==> config.mk <==
export PLATFORM = asap7
export DESIGN_NAME = key_input_conditioner_flat
export DESIGN_NICKNAME = d
export VERILOG_FILES = /design/src/rtl/key_input_conditioner_if.sv /design/src/rtl/key_input_conditioner.sv /design/src/flat_wrapper.sv
export SDC_FILE = /design/constraint.sdc
export NUM_CORES = 1
export LEC_CHECK = 0
export BUFFER_PORTS_ARGS = -buffer_cell BUFx2_ASAP7_75t_R
export CAP_MARGIN = 20
export CORE_MARGIN = 2
export CORE_UTILIZATION = 55
export CORNER = WC
export DETAILED_ROUTE_END_ITERATION = 6
export PLACE_DENSITY = 0.84
export REMOVE_ABC_BUFFERS = 1
export SETUP_SLACK_MARGIN = 20.0
export SLEW_MARGIN = 5
export SYNTH_ARGS = -nofsm -noshare
export SYNTH_HDL_FRONTEND = slang
export SYNTH_SLANG_ARGS = --single-unit
export TNS_END_PERCENT = 50
==> constraint.sdc <==
# times in ps, capacitances in fF
create_clock -name clk -period 507 [get_ports clk]
set_input_delay 101.4 -clock clk [delete_from_list [all_inputs] [get_ports clk]]
set_output_delay 101.4 -clock clk [all_outputs]
set_load 3 [all_outputs]
==> src/rtl/key_input_conditioner_if.sv <==
// key_input_conditioner_if
//   Groups the raw board inputs and the conditioned outputs of
//   key_input_conditioner.
//   slave  : the conditioner (reads the raw inputs, drives the outputs).
//   master : the board/remap side (drives the raw inputs, reads the outputs).
//   raw_keys   [6:0] raw note keys, bit 6 = key1 ... bit 0 = key7
//   raw_pick         raw pick button, active high
//   key_onehot [6:0] winning key, one-hot, raw_keys bit order
//   key_valid        any debounced key pressed
//   multi_key        two or more debounced keys pressed
//   note_code  [3:0] winning key number 1..7, 0 when none
//   pick_level       debounced pick level
//   pick_pulse       one-clk pulse on debounced pick rise
interface key_input_conditioner_if;
   logic [6:0] raw_keys;
   logic       raw_pick;
   logic [6:0] key_onehot;
   logic       key_valid;
   logic       multi_key;
   logic [3:0] note_code;
   logic       pick_level;
   logic       pick_pulse;

   modport master (
      output raw_keys, raw_pick,
      input  key_onehot, key_valid, multi_key, note_code, pick_level, pick_pulse
   );

   modport slave (
      input  raw_keys, raw_pick,
      output key_onehot, key_valid, multi_key, note_code, pick_level, pick_pulse
   );
endinterface

==> src/rtl/key_input_conditioner.sv <==
// key_input_conditioner
//   Front end for the key-remap stage: each of the 8 raw inputs
//   (7 note keys + pick) is synchronised through two flops and debounced
//   independently; the debounced keys are priority-encoded (key1 wins) and
//   the debounced pick yields a level plus a one-clk rising-edge pulse.
//   All outputs are registered.
//   clk : system clock
//   rst : asynchronous reset, active low
//   kin : key_input_conditioner_if.slave (raw inputs in, conditioned outputs)

// key_debounce
//   One input lane: 2-flop synchroniser followed by a stability counter.
//   deb follows the synchronised input only after it has differed from deb
//   for DEBOUNCE_CYCLES consecutive clocks; any reversion restarts the count.
//   clk, rst : as above
//   raw      : asynchronous raw input
//   deb      : debounced level
module key_debounce #(
   parameter int DEBOUNCE_CYCLES = 1000000,
   parameter int CNT_W           = 20
) (
   input  logic clk,
   input  logic rst,
   input  logic raw,
   output logic deb
);
   localparam logic [CNT_W-1:0] LAST = CNT_W'(DEBOUNCE_CYCLES - 1);

   logic             s1, s2;
   logic [CNT_W-1:0] cnt;

   always_ff @(posedge clk or negedge rst) begin
      if (!rst) begin
         s1  <= 1'b0;
         s2  <= 1'b0;
         deb <= 1'b0;
         cnt <= '0;
      end else begin
         s1 <= raw;
         s2 <= s1;
         if (s2 == deb) begin
            cnt <= '0;
         end else if (cnt == LAST) begin
            // stable long enough: accept the new level and rearm
            deb <= s2;
            cnt <= '0;
         end else begin
            cnt <= cnt + CNT_W'(1);
         end
      end
   end
endmodule

module key_input_conditioner #(
   parameter int DEBOUNCE_CYCLES = 1000000,
   parameter int CNT_W           = 20
) (
   input logic                    clk,
   input logic                    rst,
   key_input_conditioner_if.slave kin
);
   localparam int NUM_LANES = 8;   // 7 keys + pick (bit 7)

   logic [NUM_LANES-1:0] raw_all;
   logic [NUM_LANES-1:0] deb_all;
   logic [6:0]           deb_keys;
   logic                 deb_pick;

   assign raw_all  = {kin.raw_pick, kin.raw_keys};
   assign deb_keys = deb_all[6:0];
   assign deb_pick = deb_all[7];

   for (genvar i = 0; i < NUM_LANES; i++) begin : g_lane
      key_debounce #(
         .DEBOUNCE_CYCLES (DEBOUNCE_CYCLES),
         .CNT_W           (CNT_W)
      ) u_deb (
         .clk (clk),
         .rst (rst),
         .raw (raw_all[i]),
         .deb (deb_all[i])
      );
   end

   // Priority encode: scanning upward, the last hit is the highest bit,
   // i.e. key1 (bit 6) has top priority.
   logic [6:0] win_oh;
   logic [3:0] win_code;
   logic       many_keys;

   always_comb begin
      win_oh   = '0;
      win_code = '0;
      for (int k = 0; k < 7; k++) begin
         if (deb_keys[k]) begin
            win_oh   = 7'(1) << k;
            win_code = 4'(7 - k);
         end
      end
   end

   // clearing the lowest set bit leaves something iff popcount >= 2
   assign many_keys = |(deb_keys & (deb_keys - 7'd1));

   logic [6:0] onehot_q;
   logic       valid_q, multi_q, level_q, pulse_q;
   logic [3:0] code_q;

   always_ff @(posedge clk or negedge rst) begin
      if (!rst) begin
         onehot_q <= '0;
         code_q   <= '0;
         valid_q  <= 1'b0;
         multi_q  <= 1'b0;
         level_q  <= 1'b0;
         pulse_q  <= 1'b0;
      end else begin
         onehot_q <= win_oh;
         code_q   <= win_code;
         valid_q  <= |deb_keys;
         multi_q  <= many_keys;
         level_q  <= deb_pick;
         // level_q still holds the previous deb_pick, so the pulse lines
         // up with the level rise
         pulse_q  <= deb_pick & ~level_q;
      end
   end

   assign kin.key_onehot = onehot_q;
   assign kin.note_code  = code_q;
   assign kin.key_valid  = valid_q;
   assign kin.multi_key  = multi_q;
   assign kin.pick_level = level_q;
   assign kin.pick_pulse = pulse_q;
endmodule

==> src/flat_wrapper.sv <==
// flat-port wrapper written by rule: the top's interface ports become plain ports
module key_input_conditioner_flat 
#(
   parameter int DEBOUNCE_CYCLES = 1000000,
   parameter int CNT_W           = 20
)
  (clk, rst, kin_raw_keys, kin_raw_pick, kin_key_onehot, kin_key_valid, kin_multi_key, kin_note_code, kin_pick_level, kin_pick_pulse);
  key_input_conditioner_if kin_i ();
  input logic clk;
  input logic rst;
  input wire logic [$bits(kin_i.raw_keys)-1:0] kin_raw_keys;
  input wire logic [$bits(kin_i.raw_pick)-1:0] kin_raw_pick;
  output wire logic [$bits(kin_i.key_onehot)-1:0] kin_key_onehot;
  output wire logic [$bits(kin_i.key_valid)-1:0] kin_key_valid;
  output wire logic [$bits(kin_i.multi_key)-1:0] kin_multi_key;
  output wire logic [$bits(kin_i.note_code)-1:0] kin_note_code;
  output wire logic [$bits(kin_i.pick_level)-1:0] kin_pick_level;
  output wire logic [$bits(kin_i.pick_pulse)-1:0] kin_pick_pulse;
  assign kin_i.raw_keys = kin_raw_keys;
  assign kin_i.raw_pick = kin_raw_pick;
  assign kin_key_onehot = kin_i.key_onehot;
  assign kin_key_valid = kin_i.key_valid;
  assign kin_multi_key = kin_i.multi_key;
  assign kin_note_code = kin_i.note_code;
  assign kin_pick_level = kin_i.pick_level;
  assign kin_pick_pulse = kin_i.pick_pulse;
  key_input_conditioner #(.DEBOUNCE_CYCLES(DEBOUNCE_CYCLES), .CNT_W(CNT_W)) u_core (.clk(clk), .rst(rst), .kin(kin_i));
endmodule
# After elaboration in Yosys (flattened, before gate mapping)
# Index checks and enable logic that the tools add are counted.
# word_totals
mem_bits_ro	0
ff_bits	198
in_bits	10
mem_count	0
latchBits	0
ramBits	0
wordCells	114
# classes
n_eq_ne	16
n_div	0
add_sub_neg	9
n_reduce_logical	10
n_shift	0
muxes	30
mul	0
bitwise_logic	11
order_cmp	0
# ops
op	n
20-bit 2-to-1 mux	16
20-bit by 1-bit adder with 20-bit output, second input constant	8
20-bit equality test, second input constant	8
7-bit 2-to-1 mux	6
3-bit 2-to-1 mux	7
2-bit AND reduction	8
7-bit OR reduction	2
1-bit inverter	9
1-bit equality test	8
7-bit AND	1
7-bit by 1-bit subtractor with 7-bit output, second input constant	1
1-bit AND	1
1-bit 2-to-1 mux	1

# Logic depth before layout (Yosys ltp)
# Gate-level depths: netlist (run 1).
# logic_depth
ltp_word	7
depth_mapped	8
mapped_depth_nobuf	5

# Modules after synthesis
# Synthesis (run 1) repeated with hierarchy kept, for this count alone.
# unflattened
cells_unflattened	945
hier_area_um2	147.360
# by_module_without_submodules
module	seq_area_each_um2	area_each_um2	cells_each	n_inst
key_debounce	8.719	17.292	110	8
key_input_conditioner	5.307	9.025	65	1

# Worst setup path before layout (run 1)
# OpenSTA, ideal clock, no wires.
# synth_timing
path_kind	register to register
from	reg u_core.g_lane[1].u_deb.cnt[0]
to	reg u_core.g_lane[1].u_deb.cnt[17]
stages_incl_launch_ff	8
slack_ps	-3.4
n_path_buf	2
setup_time_ps	34.1
t_required_ps	472.9
synth_period_minus_slack_ps	510.4
t_arrival_ps	476.4
cell_sequence	DFFASRHQNx1 > OR5x1 > BUFx2 > OR3x1 > BUFx2 > OR5x1 > XOR2x2 > AND2x2
# synth_via
elab_chain_cells	3
word_cells_on_any_way	4
cone_classes	add/sub: 1; eq/ne: 1; mux: 2
# synth_rtl
element	line	rtl
start: declaration	key_input_conditioner.sv:30	logic [CNT_W-1:0] cnt;
start signal: assignment	key_input_conditioner.sv:48	cnt <= cnt + CNT_W'(1);
20-bit by 1-bit adder with 20-bit output / 20-bit equality test (equally long branches)	key_input_conditioner.sv:48, key_input_conditioner.sv:43	
20-bit 2-to-1 mux *	key_input_conditioner.sv:43	end else if (cnt == LAST) begin
20-bit 2-to-1 mux *	key_input_conditioner.sv:41	if (s2 == deb) begin
# Every way passes the cells marked *; elsewhere a longest branch is shown, timed or not.
# A chain may end at the register's enable or synchronous reset.

# Worst setup path after layout (run 1)
# layout_timing
from	reg u_core.g_lane[4].u_deb.cnt[2]
to	reg u_core.g_lane[4].u_deb.cnt[17]
# layout_via
elab_chain_cells	3
word_cells_on_any_way	4
cone_classes	add/sub: 1; eq/ne: 1; mux: 2
# layout_rtl
element	line
start: declaration	key_input_conditioner.sv:30
start signal: assignment	key_input_conditioner.sv:48
20-bit by 1-bit adder with 20-bit output / 20-bit equality test (equally long branches)	key_input_conditioner.sv:48, key_input_conditioner.sv:43
20-bit 2-to-1 mux *	key_input_conditioner.sv:43
20-bit 2-to-1 mux *	key_input_conditioner.sv:41
# Marked as above.

==> qor.yml, run 1 <==
ys_warn_count: 1
avgSynthCellArea_um2: 0.157
cp.arrival_ps: 597
dieArea_um2: 389
die_w_um: 19.7
synthDistinctLibCells: 29
fmax_mhz: 2070
hold_viol_final: 0
cts_buffers: 17
overflow: 0
fin_tns_setup_ps: 0
rsz0062_at_grt: "yes"
seq_area_frac_synth: 0.551
clock_sinks: 198
core-area_um2: 241
clk_pin_slew_worst_paths_ps: 25
rows: 57
wl_mm: 2.13
r2r_slack_ps: 23
cts_tree: "built"
io_pins: 25
p_leak_nw: 1530
insertedDiodeCount: 0
gp_congestion: 0.569
io_buffers: 23
tightestPinTransition_ps: 154
ys_seq_elements: 198
first_iter_violations: 317
crit_type: "flop to flop"
critical_path.max_fanout: 7
power_w: 0.000538
grt_use_total: 0.0676
viasPerCell: 6.92
clk_path_buf_depth: 2
fin_crit_sh: 0.955
grt_max_degree: 65
setup.worst_path.end_class: "flop"
setup_violations: 0
max-vdd-ir-drop_v: 0.00203
fin_crit_ps: 484
route.detailed.wl_per_inst_um: 1.68
htree_num_levels: 4
insertion_delay_ps: 127
ant_nets: 0
status: "completed"
nFillCells: 1207
grt_pass1_vias: 7939
holdWs_ps: 9.19
grt_pass1_wl_mm: 3.63
die_h_um: 19.7
syn_inst: 865
first_pass_iters: 4
worstPathRequired_ps: 620
initial_utilization: 0.565
nets: 1151
maxCapViolCount: 0
cts_root_buf: "BUFx4"
syn_to_final_growth_pct: 16.0
final_cell_mix: "DFFASRHQNx1, TIEHIx1, AND3x1"
vias: 8775
drc: 0
crit_path_start_kind: "flop"
finalClockSkew_ps: 9.22
drive_above_1_share: 0.228
final_max_slew_viol_count: 0
relSlewSlack: 0.518
p_per_area_nw_per_um2: 3410
dp_hpwl_mm: 1.53
worstHoldPathType: "input port to asynchronous set/reset pin"
syn_area_um2: 136
[worst max-delay path, stage by stage (launching register included)]
cell and delay (ps):
DFFASRHQNx1 113, OR5x2 92, OR5x1 71, OR5x1 93, AND2x4 45, OA211x2 57
[synth_stat cells]
cell         number  area share
BUFx6f            2      0.0021
XOR2x2           31       0.037
AND5x1            9      0.0077
OR5x2             1     0.00096
OR4x1            26       0.019
DFFASRHQNx1     198        0.55
OR2x4             1     0.00086
TIELOx1           1     0.00032
OR4x2             1     0.00086
MAJx2             2      0.0019
OR2x2            41       0.026
OA21x2            9      0.0067
INVx1            62       0.020
AND3x1          123       0.079
OA211x2           5      0.0043
AND4x1           15       0.011
XNOR2x2           6      0.0071
AND2x2           43       0.028
NOR2x1           20       0.013
NAND3x1           1      0.0012
AO21x1            5      0.0032
OR5x1            22       0.019
NAND2x1         106       0.068
AND2x4            1      0.0011
BUFx2            27       0.014
TIEHIx1           1     0.00032
OR3x1            70       0.045
OAI21x1          30       0.026
AOI21x1           6      0.0051
[repair_timing]
item / in CTS / in global routing
hold buffers: 17 / 0
hold endpoints to repair: 68 / 0
resized for setup: 0 / 1
setup buffers: 0 / 1
setup endpoints to repair: 0 / 5
[registers in the layout, indices dropped and copies added, names as in the netlist]
register / count
u_core.g_lane.u_deb.cnt: 160
u_core.g_lane.u_deb.deb: 8
u_core.g_lane.u_deb.s1: 8
u_core.g_lane.u_deb.s2: 8
u_core.kin.key_onehot: 7
u_core.kin.note_code: 3
u_core.kin.key_valid: 1
u_core.kin.multi_key: 1
u_core.kin.pick_level: 1
u_core.kin.pick_pulse: 1
[logic make-up after synthesis]
| group | count (synthesis) | share of synthesized area |
|---|---|---|
| other | 2 | 0.000642 |
| xor gates and xnor gates | 37 | 0.0436 |
| DFF | 198 | 0.551 |
| AOI/OAI and AO/OA | 55 | 0.0451 |
| adders and majority gates | 2 | 0.00193 |
| and+or+nand+nor | 480 | 0.321 |
| buffers and inverters | 91 | 0.0365 |
[cell type report]
class                           count  area (µm²)  area share
Clock buffer                       24        4.61      0.0292
Tie cell                          199        8.70      0.0551
Timing Repair Buffer               89        6.78      0.0429
Sequential cell                   198        75.1       0.475
Clock inverter                      8       0.714     0.00452
Multi-Input combinational cell    574        56.1       0.355
Inverter                           62        2.71      0.0172
Tap cell                          114        3.32      0.0210
[report_power, final]
group,leakage (nW),internal (W),switching (W),total (W)
sequential,372,0.000214,0.00000363,0.000218
clock,106,0.000153,0.000127,0.000279
combinational,1060,0.0000133,0.0000260,0.0000404
[per-stage QoR]
stage	std cells	utilization	setup slack [ps]	area, µm²
floorplan	1033	-	3.19	143
global placement	1218	0.628	38.7	151
detailed placement	1218	0.628	32.6	151
CTS	1267	0.655	23.6	158
global route	1268	0.655	17.3	158
finish	1268	0.655	23.0	158
[metal layers]
metal / global-route usage / vias to the layer above / routed length, µm / part of all wire
M7: 0 / - / 0 / 0
M6: 0 / 0 / 0 / 0
M5: 0.0162 / 0 / 40 / 0.019
M4: 0.0152 / 28 / 178 / 0.084
M3: 0.133 / 489 / 1100 / 0.52
M2: 0.167 / 4956 / 806 / 0.38
M1: - / 3302 / - / -
[path summary, 6_finish.rpt]
path	end	cells after the start	startpoint
max	u_core.g_lane[4].u_deb.cnt[17]$_DFF_PN0_	5	u_core.g_lane[4].u_deb.cnt[2]$_DFF_PN0_
min	u_core.g_lane[7].u_deb.cnt[8]$_DFF_PN0_	2	rst
max reg2reg	u_core.g_lane[4].u_deb.cnt[17]$_DFF_PN0_	5	u_core.g_lane[4].u_deb.cnt[2]$_DFF_PN0_
min reg2reg	u_core.g_lane[0].u_deb.s2$_DFF_PN0_	1	u_core.g_lane[0].u_deb.s1$_DFF_PN0_
max in group asynchronous	u_core.g_lane[0].u_deb.cnt[19]$_DFF_PN0_	3	rst
min in group clk	u_core.g_lane[1].u_deb.s1$_DFF_PN0_	3	kin_raw_keys[1]
(Power assumes the default switching activity.)
==> run 2: changes to the inputs <==
--- a/config.mk
+++ b/config.mk
@@ -11,11 +11,13 @@
 export CORE_UTILIZATION = 55
 export CORNER = WC
 export DETAILED_ROUTE_END_ITERATION = 6
-export PLACE_DENSITY = 0.84
-export REMOVE_ABC_BUFFERS = 1
+export PLACE_DENSITY = 0.83
 export SETUP_SLACK_MARGIN = 20.0
+export SKIP_LAST_GASP = 1
 export SLEW_MARGIN = 5
 export SYNTH_ARGS = -nofsm -noshare
 export SYNTH_HDL_FRONTEND = slang
+export SYNTH_HIERARCHICAL = 1
+export SYNTH_MINIMUM_KEEP_SIZE = 0
 export SYNTH_SLANG_ARGS = --single-unit
 export TNS_END_PERCENT = 50
==> run 2 against run 1 <==
Net effect:
- critical path depth fell by 1
- critical endpoint is now u_core/g_lane[3].u_deb/cnt[16]$_DFF_PN0_
- worst setup slack improved by 59 ps
- flip-flop and latch count unchanged
- clock power is 4% lower
- clock skew increased by 1.7 ps
- highest routed layer unchanged
- design area rose by 4.7%
==> qor.yml, run 2 <==
status: "completed"  # unchanged
setup.worst_path.end_class: "flop"  # unchanged
setup_violations: 0  # unchanged
synthDistinctLibCells: 30  # was 29
grt_max_degree: 80  # was 65
first_iter_violations: 403  # was 317
p_per_area_nw_per_um2: 3180  # was 3410 nW/µm²
final_design_area_no_fill_um2: 165  # was 158 µm²
maxCapViolCount: 0  # unchanged
relSlewSlack: 0.405  # was 0.518
seq_area_frac_synth: 0.509  # was 0.551
ys_warn_count: 41  # was 1
drive_above_1_share: 0.235  # was 0.228
io_pins: 25  # unchanged
yosysTopAreaCellShare: 0.509  # was 0.551
worstPathRequired_ps: 625  # was 620 ps
syn_to_final_growth_pct: 12.2  # was 16.0%
cts_root_buf: "BUFx4"  # unchanged
holdWs_ps: 11.2  # was 9.19 ps
nets: 1173  # was 1151
overflow: 0  # unchanged
crit_path_start_kind: "flop"  # unchanged
ys_seq_elements: 198  # unchanged
core-area_um2: 264  # was 241 µm²
final_cell_mix: "DFFASRHQNx1, TIEHIx1, INVx1"  # was DFFASRHQNx1, TIEHIx1, AND3x1
regMostFlops: "u_core/g_lane.u_deb/cnt"  # was u_core.g_lane.u_deb.cnt
largest_reg_flops: 160  # unchanged
cts_buffers: 17  # unchanged
dieArea_um2: 415  # was 389 µm²
hold_viol_final: 0  # unchanged
tightestPinTransition_ps: 190  # was 154 ps
dp_hpwl_mm: 1.59  # was 1.53 mm
rsz0062_at_grt: "no"  # was yes
grt_pass1_vias: 8501  # was 7939
fin_crit_sh: 0.838  # was 0.955
avgSynthCellArea_um2: 0.156  # was 0.157 µm²
p_leak_nw: 1560  # was 1530 nW
route.detailed.wl_per_inst_um: 1.73  # was 1.68 µm
yosys-top-cells-count: "DFFASRHQNx1, INVx1, OR3x1, NAND2x1, AND3x1"  # was DFFASRHQNx1, AND3x1, NAND2x1, OR3x1, INVx1
crit_type: "flop to flop"  # unchanged
worstHoldPathType: "input port to asynchronous set/reset pin"  # unchanged
place_inst: 1247  # was 1218
syn_inst: 945  # was 865
clk_pin_slew_worst_paths_ps: 29  # was 25 ps
clk_path_buf_depth: 2  # unchanged
grt_pass1_wl_mm: 3.86  # was 3.63 mm
synth_top_cell_by_area: "DFFASRHQNx1"  # unchanged
gp_congestion: 0.543  # was 0.569
critical_path.max_fanout: 7  # unchanged
grt_use_total: 0.0672  # was 0.0676
wl_mm: 2.24  # was 2.13 mm
clock_sinks: 198  # unchanged
synth_ff_type: "DFFASRHQNx1"  # unchanged
finalNonFillerCells: 1296  # was 1268
cts_tree: "built"  # unchanged
htree_num_levels: 4  # unchanged
viasPerCell: 7.17  # was 6.92
drc: 0  # unchanged
final_max_slew_viol_count: 0  # unchanged
async_reset_ff_frac: 1.00  # unchanged
cp.arrival_ps: 543  # was 597 ps
syn_area_um2: 147  # was 136 µm²
yosys-top-cells-area: "DFFASRHQNx1, OR3x1, OAI21x1"  # was DFFASRHQNx1, AND3x1, NAND2x1
finalClockSkew_ps: 10.9  # was 9.22 ps
ant_nets: 0  # unchanged
fin_crit_ps: 425  # was 484 ps
fmax_mhz: 2350  # was 2070 MHz
vias: 9290  # was 8775
synth_most_common_cell: "DFFASRHQNx1"  # unchanged
placed_area_um2: 159  # was 151 µm²
initial_utilization: 0.558  # was 0.565
max-vdd-ir-drop_v: 0.00260  # was 0.00203 V
first_pass_iters: 4  # unchanged
die_w_um: 20.4  # was 19.7 µm
insertion_delay_ps: 129  # was 127 ps
io_buffers: 23  # unchanged
fin_tns_setup_ps: 0  # unchanged
die_h_um: 20.4  # was 19.7 µm
insertedDiodeCount: 0  # unchanged
rows: 60  # was 57
==> run 2: worst paths after layout <==
check,start,end,slack (ps),cells past startpoint
setup / recovery,u_core/g_lane[3].u_deb/cnt[0]$_DFF_PN0_,u_core/g_lane[3].u_deb/cnt[16]$_DFF_PN0_,82,4
hold / removal,rst,u_core/g_lane[0].u_deb/cnt[16]$_DFF_PN0_,11,2
setup reg to reg,u_core/g_lane[3].u_deb/cnt[0]$_DFF_PN0_,u_core/g_lane[3].u_deb/cnt[16]$_DFF_PN0_,82,4
hold reg to reg,u_core/g_lane[0].u_deb/s1$_DFF_PN0_,u_core/g_lane[0].u_deb/s2$_DFF_PN0_,61,1
max in group asynchronous,rst,u_core/g_lane[2].u_deb/cnt[18]$_DFF_PN0_,322,3
min in group clk,kin_raw_keys[4],u_core/g_lane[4].u_deb/s1$_DFF_PN0_,22,3
==> run 2: per-stage QoR <==
stage | setup slack, ps | total power (W) | util
finish | 82.0 | 0.000526 | 0.626
global route | 67.8 | 0.000544 | 0.626
CTS | 82.7 | 0.000529 | 0.626
detailed placement | 88.0 | 0.000262 | 0.601
global placement | 92.7 | 0.000262 | 0.601
floorplan | 110 | 0.000252 | -
==> run 2: layout make-up <==
type	instances	area, µm²
Clock buffer	20	3.79
Clock inverter	12	1.57
Fill cell	1329	98.8
Inverter	93	4.07
Multi-Input combinational cell	610	65.2
Sequential cell	198	75.1
Tap cell	120	3.50
Tie cell	199	8.70
Timing Repair Buffer	44	3.51
==> run 2: routing by layer <==
metal | global-route usage | routed length (µm) | vias up | part of all wire
M5 | 0.0123 | 27 | 0 | 0.012
M4 | 0.0180 | 178 | 32 | 0.080
M7 | 0 | 0 | - | 0
M1 | - | - | 3518 | -
M2 | 0.161 | 847 | 5308 | 0.38
M3 | 0.137 | 1180 | 432 | 0.53
M6 | 0 | 0 | 0 | 0
==> run 2: cell families (layout without fill, tap and decap cells) <==
family | after synthesis | after routing | share of synthesized area
AO/OA/AOI/OAI | 150 | 150 | 0.134
flip-flops | 198 | 198 | 0.509
adder cells (fa/ha/maj) | 1 | 1 | 0.000890
AND/OR/NAND/NOR | 435 | 435 | 0.281
other | 10 | 199 | 0.00297
XOR/XNOR | 24 | 24 | 0.0261
buffers and inverters | 127 | 169 | 0.0452
==> run 2: worst max-delay path: stages, from the launching register on <==
cell,delay [ps]
DFFASRHQNx1,123
OR5x2,108
OR5x1,91
OA21x2,58
OA21x2,34
==> run 2: where the power goes <==
group	switching [W]	internal (W)	total, W	leakage, nW
registers	0.00000644	0.000214	0.000221	372
logic	0.0000247	0.0000123	0.0000381	1090
clock network	0.000136	0.000132	0.000267	96.2
total	0.000167	0.000358	0.000526	1560
==> run 2: what timing repair did <==
| action | in CTS | in global routing |
|---|---|---|
| hold buffers | 17 | 0 |
| setup buffers | 0 | 0 |
| endpoints found under the hold margin | 24 | 0 |
| gates resized for setup | 0 | 0 |
